File: config.mk
export PLATFORM = ihp-sg13g2
export DESIGN_NAME = hash_cmd_fifo
export DESIGN_NICKNAME = d
export VERILOG_FILES = /design/src/rtl/hash_pkg.sv /design/src/rtl/hash_cmd_fifo.sv
export SDC_FILE = /design/constraint.sdc
export NUM_CORES = 1
export LEC_CHECK = 0
export ABC_AREA = 1
export BUFFER_PORTS_ARGS = -buffer_cell sg13g2_buf_2
export CAP_MARGIN = 20
export CORE_ASPECT_RATIO = 1.75
export CORE_UTILIZATION = 30
export DETAILED_ROUTE_END_ITERATION = 10
export PLACE_DENSITY = 0.53
export RECOVER_POWER = 100
export SLEW_MARGIN = 20
export SYNTH_ARGS = -nofsm -noshare
export SYNTH_HDL_FRONTEND = slang
export SYNTH_SLANG_ARGS = --single-unit
File: constraint.sdc
create_clock -name clk -period 3.7 [get_ports clk]
set_clock_uncertainty 0.2 [all_clocks]
set_input_delay 0.37 -clock clk [delete_from_list [all_inputs] [get_ports clk]]
set_output_delay 0.37 -clock clk [all_outputs]
set_load 0.05 [all_outputs]
File: src/rtl/hash_pkg.sv
// Shared definitions for the hash-table command path: opcode values and
// the helper that locates the opcode field inside a command word.
package hash_pkg;

    localparam int unsigned OP_WIDTH = 2;

    localparam logic [OP_WIDTH-1:0] OP_NOP    = 2'b00;
    localparam logic [OP_WIDTH-1:0] OP_READ   = 2'b01;
    localparam logic [OP_WIDTH-1:0] OP_WRITE  = 2'b10;
    localparam logic [OP_WIDTH-1:0] OP_DELETE = 2'b11;

    // The opcode sits directly above {key, data}.
    function automatic int unsigned op_lsb(input int unsigned key_w, input int unsigned data_w);
        return key_w + data_w;
    endfunction

endpackage

File: src/rtl/hash_cmd_fifo.sv
// First-word-fall-through command FIFO feeding the hash table; NOP commands
// are consumed at the input and only counted.
module hash_cmd_fifo
    import hash_pkg::*;
#(
    parameter int unsigned KEY_WIDTH  = 4,
    parameter int unsigned DATA_WIDTH = 26,
    parameter int unsigned DEPTH      = 4
) (
    input  logic                                  clk,
    input  logic                                  reset,
    input  logic [2+KEY_WIDTH+DATA_WIDTH-1:0]     s_data_i,
    input  logic                                  s_valid_i,
    output logic                                  s_ready_o,
    output logic [2+KEY_WIDTH+DATA_WIDTH-1:0]     m_data_o,
    output logic                                  m_valid_o,
    input  logic                                  m_ready_i,
    output logic [$clog2(DEPTH+1)-1:0]            count_o,
    output logic [15:0]                           drop_count_o,
    output logic                                  full_o,
    output logic                                  empty_o
);

    localparam int unsigned CMD_WIDTH = 2 + KEY_WIDTH + DATA_WIDTH;
    localparam int unsigned PTR_W     = $clog2(DEPTH);
    localparam int unsigned CNT_W     = $clog2(DEPTH + 1);
    localparam int unsigned DROP_W    = 16;
    localparam int unsigned OP_LSB    = op_lsb(KEY_WIDTH, DATA_WIDTH);

    logic [CMD_WIDTH-1:0] mem_q [DEPTH];

    logic [PTR_W-1:0]  wr_ptr_q, wr_ptr_d;
    logic [PTR_W-1:0]  rd_ptr_q, rd_ptr_d;
    logic [CNT_W-1:0]  count_q, count_d;
    logic [DROP_W-1:0] drop_q, drop_d;
    logic              full_q, full_d;
    logic              empty_q, empty_d;

    logic [OP_WIDTH-1:0] s_op;
    logic                accept;
    logic                push;
    logic                drop;
    logic                pop;

    assign s_op   = s_data_i[OP_LSB +: OP_WIDTH];
    assign accept = s_valid_i && !full_q;
    assign push   = accept && (s_op != OP_NOP);
    assign drop   = accept && (s_op == OP_NOP);
    assign pop    = !empty_q && m_ready_i;

    // Next-state for pointers, occupancy, status flags and drop counter.
    always_comb begin
        wr_ptr_d = wr_ptr_q;
        rd_ptr_d = rd_ptr_q;
        count_d  = count_q;
        drop_d   = drop_q;

        if (push) begin
            wr_ptr_d = wr_ptr_q + PTR_W'(1);
        end
        if (pop) begin
            rd_ptr_d = rd_ptr_q + PTR_W'(1);
        end

        unique case ({push, pop})
            2'b10:   count_d = count_q + CNT_W'(1);
            2'b01:   count_d = count_q - CNT_W'(1);
            default: count_d = count_q;
        endcase

        if (drop && (drop_q != {DROP_W{1'b1}})) begin
            drop_d = drop_q + DROP_W'(1);
        end

        full_d  = (count_d == CNT_W'(DEPTH));
        empty_d = (count_d == CNT_W'(0));
    end

    always_ff @(posedge clk or posedge reset) begin
        if (reset) begin
            wr_ptr_q <= '0;
            rd_ptr_q <= '0;
            count_q  <= '0;
            drop_q   <= '0;
            full_q   <= 1'b0;
            empty_q  <= 1'b1;
        end else begin
            wr_ptr_q <= wr_ptr_d;
            rd_ptr_q <= rd_ptr_d;
            count_q  <= count_d;
            drop_q   <= drop_d;
            full_q   <= full_d;
            empty_q  <= empty_d;
        end
    end

    // Storage is intentionally left out of reset.
    always_ff @(posedge clk) begin
        if (push) begin
            mem_q[wr_ptr_q] <= s_data_i;
        end
    end

    assign m_data_o     = mem_q[rd_ptr_q];
    assign m_valid_o    = !empty_q;
    assign s_ready_o    = !full_q;
    assign full_o       = full_q;
    assign empty_o      = empty_q;
    assign count_o      = count_q;
    assign drop_count_o = drop_q;

endmodule

==> results.sh, run 1 <==
export IMPL_diodes=0
export IMPL_drv_cap=0
export IMPL_grt_util_all_layers_pct=5.87
export IMPL_cts_max_path_buffers=3
export IMPL_vias=5658
export IMPL_dp_cells=1004
export IMPL_ant_nets=0
export IMPL_status="finished, violations left"
export IMPL_fp_dieArea_mm2=0.0582
export IMPL_drcViolationCount=0
export IMPL_fillCellCount=2706
export IMPL_stdcell_count=1060
export IMPL_wl_metal3_um=10400
export IMPL_max_freq_mhz=418
export IMPL_ys_ff_latch=153
export IMPL_cts_sinks=153
export IMPL_end_kind="output port"
export IMPL_hold_buffers=0
export IMPL_grt_overflow_total=0
export IMPL_metal4_length_um=427
export IMPL_worstHoldPathCells=3
export IMPL_worstSetupPathType="reg2out"
export IMPL_detailed_place_hpwl_um=18600
export IMPL_hold_path_endpoint="mem_q[3][2]"
export IMPL_final_nets=1091
export IMPL_arrival_ns=1.82
export IMPL_grt_pass1_vias=6030
export IMPL_nWellTaps=0
export IMPL_post_cts_setup_buffers=0
export IMPL_area_growth_pct=25.7
export IMPL_finalSetupViolations=0
export IMPL_grt_max_degree=17
export IMPL_cts_inserted_buffers=49
export IMPL_routedWlPerCell_um=23.2
export IMPL_core_area_mm2=0.0415
export IMPL_relSlewSlack_pct=88.9
export IMPL_period_needed_ns=2.39
export IMPL_cellPowerDensity_mw_per_mm2=459
export IMPL_fp_dieW_um=190
export IMPL_multi_input_comb_area_mm2=0.00436
export IMPL_yosys_top_cells_area="dfrbpq_1 59%, nand2_1 12%, o21ai_1 10%"
export IMPL_violations="max-fanout violations"
export IMPL_place_congestion=0.497
export IMPL_yosysTopAreaCellShare_pct=59.4
export IMPL_drive_gt1_share_pct=8.11
export IMPL_ys_flop_type="dfrbpq_1"
export IMPL_netlist_instances=770
export IMPL_ctsRootBufferMaster="buf_8"
export IMPL_crit_fanout=7
export IMPL_avgSynthCellArea_um2=16.4
export IMPL_rows=71
export IMPL_drt_total_wl_um=24600
export IMPL_rrSetupSlack_ns=1.42
export IMPL_cp_start_kind="register"
export IMPL_worstMarginPinSlew_ns=0.279
export IMPL_reg2reg_to="drop_count_o[2]"
export IMPL_fin_crit_sh_pct=64.6
export IMPL_final_util_pct=38.2
export IMPL_yosysUniqueCellTypes=24
export IMPL_synth_area_mm2=0.0126
export IMPL_cts_resized=0
export IMPL_synth_top_area_cell="dfrbpq_1"
export IMPL_ff_latch_area_mm2=0.00750
export IMPL_finalHoldViolations=0
export IMPL_drtIter0Drc=217
export IMPL_worst_hold_startpoint="s_data_i[2]"
export IMPL_fanout_violations=1
export IMPL_cts_tree="built"
export IMPL_path_clk_slew_ns=0.03
export IMPL_first_pass_iters=4
export IMPL_ir_worst_vdd_v=0.00444
export IMPL_start_util_pct=30.4
export IMPL_rsz0062_at_grt="no"
export IMPL_r2r_start="drop_count_o[0]"
export IMPL_htree_levels=5
export IMPL_ys_warn_count=1
export IMPL_reg2reg_depth=11
export IMPL_setup_tns_ns=0
export IMPL_leakagePower_nw=1670
export IMPL_grt_first_pass_wirelength_um=39100
export IMPL_crit_required_ns=3.13
export IMPL_insertion_delay_ns=0.37
export IMPL_worst_hold_path_type="in2reg"
export IMPL_top_level_ports=91
export IMPL_wl_metal2_um=13700
export IMPL_port_buffers=90
export IMPL_yosysSeqAreaShare_pct=59.4
export IMPL_antenna_found_initial=0
export IMPL_die_y_um=306
export IMPL_maxSlewViolCount=0
export IMPL_viasPerCell=5.34
[metal layers]
metal | track usage, % | part of all wire [%] | vias to the layer above
Metal5 | 0 | 0 | -
Metal4 | 0 | 1.7 | 0
Metal3 | 8.90 | 42 | 43
Metal2 | 15.2 | 56 | 2492
Metal1 | - | - | 3123
[cell type report]
cell class                 count  share of cell area (%)
tie                          128                    5.86
sequential                   153                    47.3
timing repair buffer         161                    7.77
multi-input combinational    509                    27.5
clock inverter                 7                   0.240
clock buffer                  49                    9.49
inverter                      53                    1.83
[registers in the layout (all words and copies together), names as in the netlist]
register / flops
count_o: 3
empty_o: 1
drop_count_o: 16
full_o: 1
wr_ptr_q: 2
rd_ptr_q: 2
mem_q: 128
[worst max-delay path: stages, from the launching register on]
cell,delay [ns]
dfrbpq_1,0.23
inv_1,0.18
buf_1,0.21
buf_1,0.19
buf_1,0.18
nand2_1,0.08
a22oi_1,0.14
buf_1,0.24
[layout by cell type (no fill, tap or decap)]
master / instances
a21oi_1: 67
a21oi_2: 1
a22oi_1: 32
and2_1: 3
buf_1: 126
buf_16: 16
buf_2: 35
buf_8: 33
dfrbpq_1: 153
inv_1: 59
inv_2: 1
nand2_1: 218
nand2b_1: 2
nand3_1: 11
nand3b_1: 2
nand4_1: 2
nor2_1: 8
nor2b_1: 2
nor3_1: 5
o21ai_1: 140
or2_1: 1
tiehi: 128
xnor2_1: 12
xor2_1: 3
[synth_stat cells, types with 3 or more instances]
cell type,number
nand2_1,216
dfrbpq_1,153
o21ai_1,140
a21oi_1,67
buf_1,52
inv_1,52
a22oi_1,32
xnor2_1,12
nand3_1,11
nor2_1,8
and2_1,3
nor3_2,3
xor2_1,3
[worst max-delay path by stage]
| stage | start | end | slack, ns |
|---|---|---|---|
| 6_report | rd_ptr_q[0] | m_data_o[24] | 1.31 |
| 5_1_grt | rd_ptr_q[0] | m_data_o[24] | 1.11 |
| 4_1_cts | rd_ptr_q[0] | m_data_o[24] | 1.28 |
| 3_5_place_dp | s_data_i[30] | mem_q[2][10] | 1.56 |
| 3_3_place_gp | s_data_i[30] | mem_q[0][21] | 1.60 |
| 2_1_floorplan | drop_count_o[0] | drop_count_o[5] | 1.99 |
[kinds of logic (layout without fill, tap and decap cells)]
kind of cell	Yosys count	after routing	synth area share (%)
flip-flops	153	153	59.4
buffers and inverters	107	270	5.67
AO/OA/AOI/OAI	240	240	17.8
AND/OR/NAND/NOR	254	254	15.3
other	1	128	0.0576
XOR/XNOR	15	15	1.73
[per-stage QoR]
| stage | setup slack, ns | instance area (um2) | hold slack, ns | total power, mW |
|---|---|---|---|---|
| floorplan | 1.99 | 13500 | 0.0680 | 4.85 |
| global placement | 1.60 | 14400 | 0.0772 | 5.53 |
| detailed placement | 1.56 | 14400 | 0.0811 | 5.55 |
| CTS | 1.28 | 16000 | 0.0133 | 7.45 |
| global route | 1.11 | 15900 | 0.00111 | 7.70 |
| finish | 1.31 | 15900 | 0.0314 | 7.27 |
[power breakdown]
part           switching (mW)  internal (mW)
combinational            1.43          0.543
clock                   0.582           1.29
sequential              0.249           3.18
total                    2.26           5.01
No activity file was read; power rests on OpenSTA's default activity.
==> run 2: changes to the inputs <==
- clock period: 3.7 -> 2.5 ns (I/O delays scaled with it)
==> run 2 against run 1 <==
  * The run still ends with max-fanout violations unresolved
  * Routed wire length grew 1.2%
  * Combinational power grew 51%
  * Largest cell class unchanged
  * Cell count grew 4.0%
  * Die area is the same
  * Largest power group unchanged
==> results.sh, run 2 (same netlist as run 1, synthesis figures left out) <==
export IMPL_r2r_start="drop_count_o[0]"
export IMPL_violations="max-fanout violations"
export IMPL_worstMarginPinSlew_ns=0.313
export IMPL_cts_inserted_buffers=49
export IMPL_cp_start_kind="register"
export IMPL_ctsRootBufferMaster="buf_8"
export IMPL_grt_util_all_layers_pct=5.82
export IMPL_relSlewSlack_pct=87.5
export IMPL_reg2reg_depth=10
export IMPL_cts_max_path_buffers=3
export IMPL_first_pass_iters=4
export IMPL_metal3_usage_pct=8.88
export IMPL_worstSetupPathType="reg2out"
export IMPL_drtIter0Drc=274
export IMPL_grtUsagemetal2_pct=15.0
export IMPL_hold_path_endpoint="wr_ptr_q[0]"
export IMPL_layout_common_cells="218 x nand2_1, 153 x dfrbpq_1, 140 x o21ai_1"
export IMPL_rsz0062_at_grt="no"
export IMPL_arrival_ns=1.73
export IMPL_fin_crit_sh_pct=87.0
export IMPL_max_freq_mhz=460
export IMPL_htree_levels=5
export IMPL_ir_worst_vdd_v=0.0138
export IMPL_busiest_layer="Metal2"
export IMPL_final_common_cell="nand2_1"
export IMPL_start_util_pct=30.4
export IMPL_die_y_um=306
export IMPL_largest_register="mem_q"
export IMPL_fillCellCount=2646
export IMPL_p_sw_mw=3.32
export IMPL_rows=71
export IMPL_path_cells="buf_1 > buf_1 > buf_1 > a21oi_1 > a22oi_1 > buf_1"
export IMPL_critPathMostFrequentCell="buf_1"
export IMPL_viasPerCell=5.25
export IMPL_ff_latch_area_mm2=0.00750
export IMPL_routedWlPerCell_um=22.6
export IMPL_swShare_pct=30.8
export IMPL_diodes=0
export IMPL_p_int_mw=7.46
export IMPL_place_congestion=0.503
export IMPL_post_cts_setup_buffers=0
export IMPL_crit_required_ns=2.05
export IMPL_metal4_usage_pct=0
export IMPL_cts_sinks=153
export IMPL_fanout_violations=1
export IMPL_maxSlewViolCount=0
export IMPL_worst_slack_ns=0.324
export IMPL_drcViolationCount=0
export IMPL_fp_dieArea_mm2=0.0582
export IMPL_crit_fanout=8
export IMPL_drt_total_wl_um=24900
export IMPL_pwr_share_clk_pct=25.5
export IMPL_largest_reg_flops=128
export IMPL_worstHoldPathCells=5
export IMPL_ant_nets=0
export IMPL_finalInstanceArea_mm2=0.0165
export IMPL_core_area_mm2=0.0415
export IMPL_final_nets=1133
export IMPL_worst_hold_startpoint="s_valid_i"
export IMPL_period_needed_ns=2.18
export IMPL_fp_dieW_um=190
export IMPL_cellPowerDensity_mw_per_mm2=654
export IMPL_nWellTaps=0
export IMPL_rrSetupSlack_ns=0.35
export IMPL_path_clk_slew_ns=0.03
export IMPL_drive_gt1_share_pct=7.71
export IMPL_vias=5784
export IMPL_top_level_ports=91
export IMPL_area_growth_pct=30.6
export IMPL_dpl_instance_area_mm2=0.0145
export IMPL_cpMaxStageDelayCell="dfrbpq_1"
export IMPL_grt_overflow_total=0
export IMPL_seq_power_share_pct=47.0
export IMPL_cts_tree="built"
export IMPL_antenna_found_initial=0
export IMPL_port_buffers=90
export IMPL_grt_max_degree=17
export IMPL_status="finished, violations left"
export IMPL_drv_cap=0
export IMPL_critPathMaxStageDelay_ns=0.25
export IMPL_leakagePower_nw=1650
export IMPL_grt_pass1_vias=6116
export IMPL_dp_cells=1011
export IMPL_worst_hold_path_type="in2reg"
export IMPL_grt_first_pass_wirelength_um=38900
export IMPL_reg2reg_to="drop_count_o[5]"
export IMPL_stdcell_count=1102
export IMPL_detailed_place_hpwl_um=18900
export IMPL_finalHoldViolations=0
export IMPL_finalSetupViolations=0
export IMPL_insertion_delay_ns=0.37
export IMPL_setup_tns_ns=0
export IMPL_preCtsSetupSlack_ns=0.593
export IMPL_power_frac_comb_pct=27.6
export IMPL_end_kind="output port"
export IMPL_multi_input_comb_area_mm2=0.00436
==> run 2: worst max-delay path: cells and delay by family (launching register included) <==
kind                   cells  cell delay, ns
buffers and inverters      4            0.89
flip-flops                 1            0.25
AO/OA/AOI/OAI              2            0.21
==> run 2: per-stage QoR <==
step	power [mW]	hold slack, ns	util, %
global placement	8.20	0.0777	35.0
global route	11.4	0.0412	39.7
CTS	11.0	0.0173	40.1
finish	10.8	0.0391	39.7
floorplan	7.17	0.0680	-
detailed placement	8.23	0.0810	35.0
==> run 2: cell type report <==
type,count,area share (%)
flip-flops and latches,153,45.5
tie cells,128,5.64
inverters,53,1.76
clock buffers,49,9.13
repair buffers,203,11.2
clock inverters,7,0.231
multi-input cells,509,26.5
==> run 2: power groups by stage <==
stage | registers [mW] | logic (mW) | clock network, mW
floorplan | 5.08 | 2.09 | 0
global placement | 5.09 | 3.11 | 0
detailed placement | 5.10 | 3.13 | 0
CTS | 5.07 | 3.18 | 2.79
global route | 5.14 | 3.34 | 2.91
finish | 5.06 | 2.97 | 2.74
==> run 2: worst max-delay path by stage <==
stage	start	end	slack, ns	cells past startpoint
floorplan	drop_count_o[0]	drop_count_o[5]	0.79	10
global placement	drop_count_o[0]	drop_count_o[4]	0.64	10
detailed placement	drop_count_o[0]	drop_count_o[4]	0.59	10
CTS	rd_ptr_q[0]	m_data_o[20]	0.30	6
global route	drop_count_o[0]	drop_count_o[4]	0.1	10
finish	rd_ptr_q[0]	m_data_o[23]	0.32	6
==> run 2: per-layer routing <==
metal / up-vias / wire length, um
Metal1: 3211 / -
Metal2: 2546 / 14200
Metal3: 27 / 10400
Metal4: 0 / 234
Metal5: - / 0
==> run 2: repair_timing <==
item | CTS | global route
hold buffers | 35 | 0
resized for setup | 0 | 0
hold endpoints to repair | 138 | 0
==> run 3: changes to the inputs <==
- CORE_ASPECT_RATIO: 1.75 -> 0.5
- CORE_UTILIZATION: 30 -> 57
- HOLD_SLACK_MARGIN: unset -> 0.08
- PLACE_DENSITY: 0.53 -> 0.87
==> run 3 against run 2 <==
  * The flow still finishes with violations (max-fanout violations)
  * Die area fell by 41%
  * Fmax fell by 4.5%
  * Sequential share of layout area did not move
  * Combinational power rose by 5%
  * Final area did not move
  * Routed wire length rose by 16%
  * Critical path type unchanged
  * Critical endpoint is now m_data_o[5]
==> results.sh, run 3 (same netlist as run 1, synthesis figures left out) <==
export IMPL_dpl_instance_area_mm2=0.0145
export IMPL_period_needed_ns=2.28
export IMPL_top_level_ports=91
export IMPL_end_kind="output port"
export IMPL_worstSetupPathType="reg2out"
export IMPL_crit_fanout=8
export IMPL_worstMarginPinSlew_ns=0.354
export IMPL_leakagePower_nw=449
export IMPL_diodes=0
export IMPL_power_frac_comb_pct=28.3
export IMPL_drive_gt1_share_pct=7.71
export IMPL_routedWlPerCell_um=26.2
export IMPL_relSlewSlack_pct=85.9
export IMPL_core_area_mm2=0.0214
export IMPL_die_y_um=140
export IMPL_area_growth_pct=30.6
export IMPL_max_freq_mhz=439
export IMPL_dp_cells=1011
export IMPL_crit_required_ns=2.05
export IMPL_final_util_pct=76.9
export IMPL_cp_endpoint="m_data_o[5]"
export IMPL_drv_cap=0
export IMPL_place_congestion=0.475
export IMPL_grt_first_pass_wirelength_um=45300
export IMPL_path_clk_slew_ns=0.03
export IMPL_start_util_pct=58.9
export IMPL_nWellTaps=0
export IMPL_fillCellCount=802
export IMPL_drt_total_wl_um=28900
export IMPL_drcViolationCount=0
export IMPL_grt_max_degree=17
export IMPL_final_nets=1133
export IMPL_layout_common_cells="218 x nand2_1, 153 x dfrbpq_1, 140 x o21ai_1"
export IMPL_cellPowerDensity_mw_per_mm2=670
export IMPL_fp_dieArea_mm2=0.0344
export IMPL_first_pass_iters=5
export IMPL_grt_overflow_total=0
export IMPL_timing_hold_ws_ns=0.0893
export IMPL_stdcell_count=1102
export IMPL_cp_startpoint="rd_ptr_q[0]"
export IMPL_maxSlewViolCount=0
export IMPL_vias=6756
export IMPL_ir_worst_vdd_v=0.00792
export IMPL_finalInstanceArea_mm2=0.0165
export IMPL_cp_start_kind="register"
export IMPL_worst_hold_path_type="reg2reg"
export IMPL_violations="max-fanout violations"
export IMPL_pwr_share_clk_pct=25.2
export IMPL_grt_pass1_vias=6596
export IMPL_viasPerCell=6.13
export IMPL_port_buffers=90
export IMPL_reg2reg_depth=10
export IMPL_htree_levels=5
export IMPL_reg2reg_to="drop_count_o[6]"
export IMPL_status="finished, violations left"
export IMPL_grt_util_all_layers_pct=11.2
export IMPL_ff_latch_area_mm2=0.00750
export IMPL_fp_dieW_um=245
export IMPL_finalSetupViolations=0
export IMPL_cts_inserted_buffers=49
export IMPL_rows=27
export IMPL_largest_register="mem_q"
export IMPL_ant_nets=0
export IMPL_rsz0062_at_grt="no"
export IMPL_finalHoldViolations=0
export IMPL_insertion_delay_ns=0.37
export IMPL_setup_tns_ns=0
export IMPL_p_sw_mw=3.58
export IMPL_cts_max_path_buffers=3
export IMPL_drtIter0Drc=649
export IMPL_arrival_ns=1.83
export IMPL_seq_power_share_pct=46.5
export IMPL_r2r_start="drop_count_o[0]"
export IMPL_antenna_found_initial=0
export IMPL_cts_tree="built"
export IMPL_p_int_mw=7.46
export IMPL_cts_sinks=153
export IMPL_fanout_violations=1
export IMPL_swShare_pct=32.4
export IMPL_ctsRootBufferMaster="buf_8"
export IMPL_final_common_cell="nand2_1"
export IMPL_detailed_place_hpwl_um=17700
export IMPL_largest_reg_flops=128
export IMPL_multi_input_comb_area_mm2=0.00436
export IMPL_rrSetupSlack_ns=0.41
export IMPL_fin_crit_sh_pct=91.1
==> run 3: cell counts in the layout (fill, tap and decap cells not counted) <==
No cell type changed its count.
==> run 3: metrics by stage <==
stage                     setup WS [ns]  total power [mW]
after floorplan                   0.785              7.17
after global placement            0.744              8.03
after detailed placement          0.642              8.17
after CTS                         0.330              11.1
after global routing             0.0765              11.5
final                             0.222              11.0
==> run 3: metal layers <==
layer	vias up	GRT usage (%)	routed length (um)	share of wire, %
Metal1	3210	-	-	-
Metal2	3126	30.8	15300	53
Metal3	412	14.8	10900	38
Metal4	8	1.61	2720	9.4
Metal5	-	0	29	0.10
==> run 3: critical path, stage by stage (launching register included) <==
cell      delay [ns]
dfrbpq_1        0.24
inv_1           0.16
buf_1           0.22
buf_1           0.23
buf_1           0.20
nand2_1         0.09
a22oi_1         0.10
buf_1           0.23
==> run 3: worst min path at each step <==
| stage | slack, ns | endpoint | from | cells past startpoint |
|---|---|---|---|---|
| floorplan | 0.07 | mem_q[0][0] | mem_q[0][0] | 2 |
| global placement | 0.08 | mem_q[0][20] | mem_q[0][20] | 2 |
| detailed placement | 0.08 | mem_q[0][20] | mem_q[0][20] | 2 |
| CTS | 0.09 | mem_q[0][20] | mem_q[0][20] | 2 |
| global route | 0.10 | mem_q[0][7] | mem_q[0][7] | 2 |
| finish | 0.09 | mem_q[2][18] | mem_q[2][18] | 2 |
==> run 3: what timing repair did <==
action                    4_1_cts  5_1_grt
hold endpoints to repair      143        0
hold buffers                   35        0
gates resized for setup         0        0
setup buffers                   0        0
==> run 3: power by group through the flow <==
stage / sequential (mW) / clock, mW / combinational (mW)
3_5_place_dp: 5.12 / 0 / 3.05
5_1_grt: 5.20 / 2.90 / 3.40
2_1_floorplan: 5.08 / 0 / 2.09
3_3_place_gp: 5.09 / 0 / 2.95
6_report: 5.14 / 2.78 / 3.12
4_1_cts: 5.11 / 2.77 / 3.18
==> run 3: cell type report <==
cell class | instances | share of cell area (%)
Sequential cell | 153 | 45.5
Multi-Input combinational cell | 509 | 26.5
Timing Repair Buffer | 203 | 11.2
Clock buffer | 49 | 9.13
Tie cell | 128 | 5.64
Inverter | 53 | 1.76
Clock inverter | 7 | 0.231
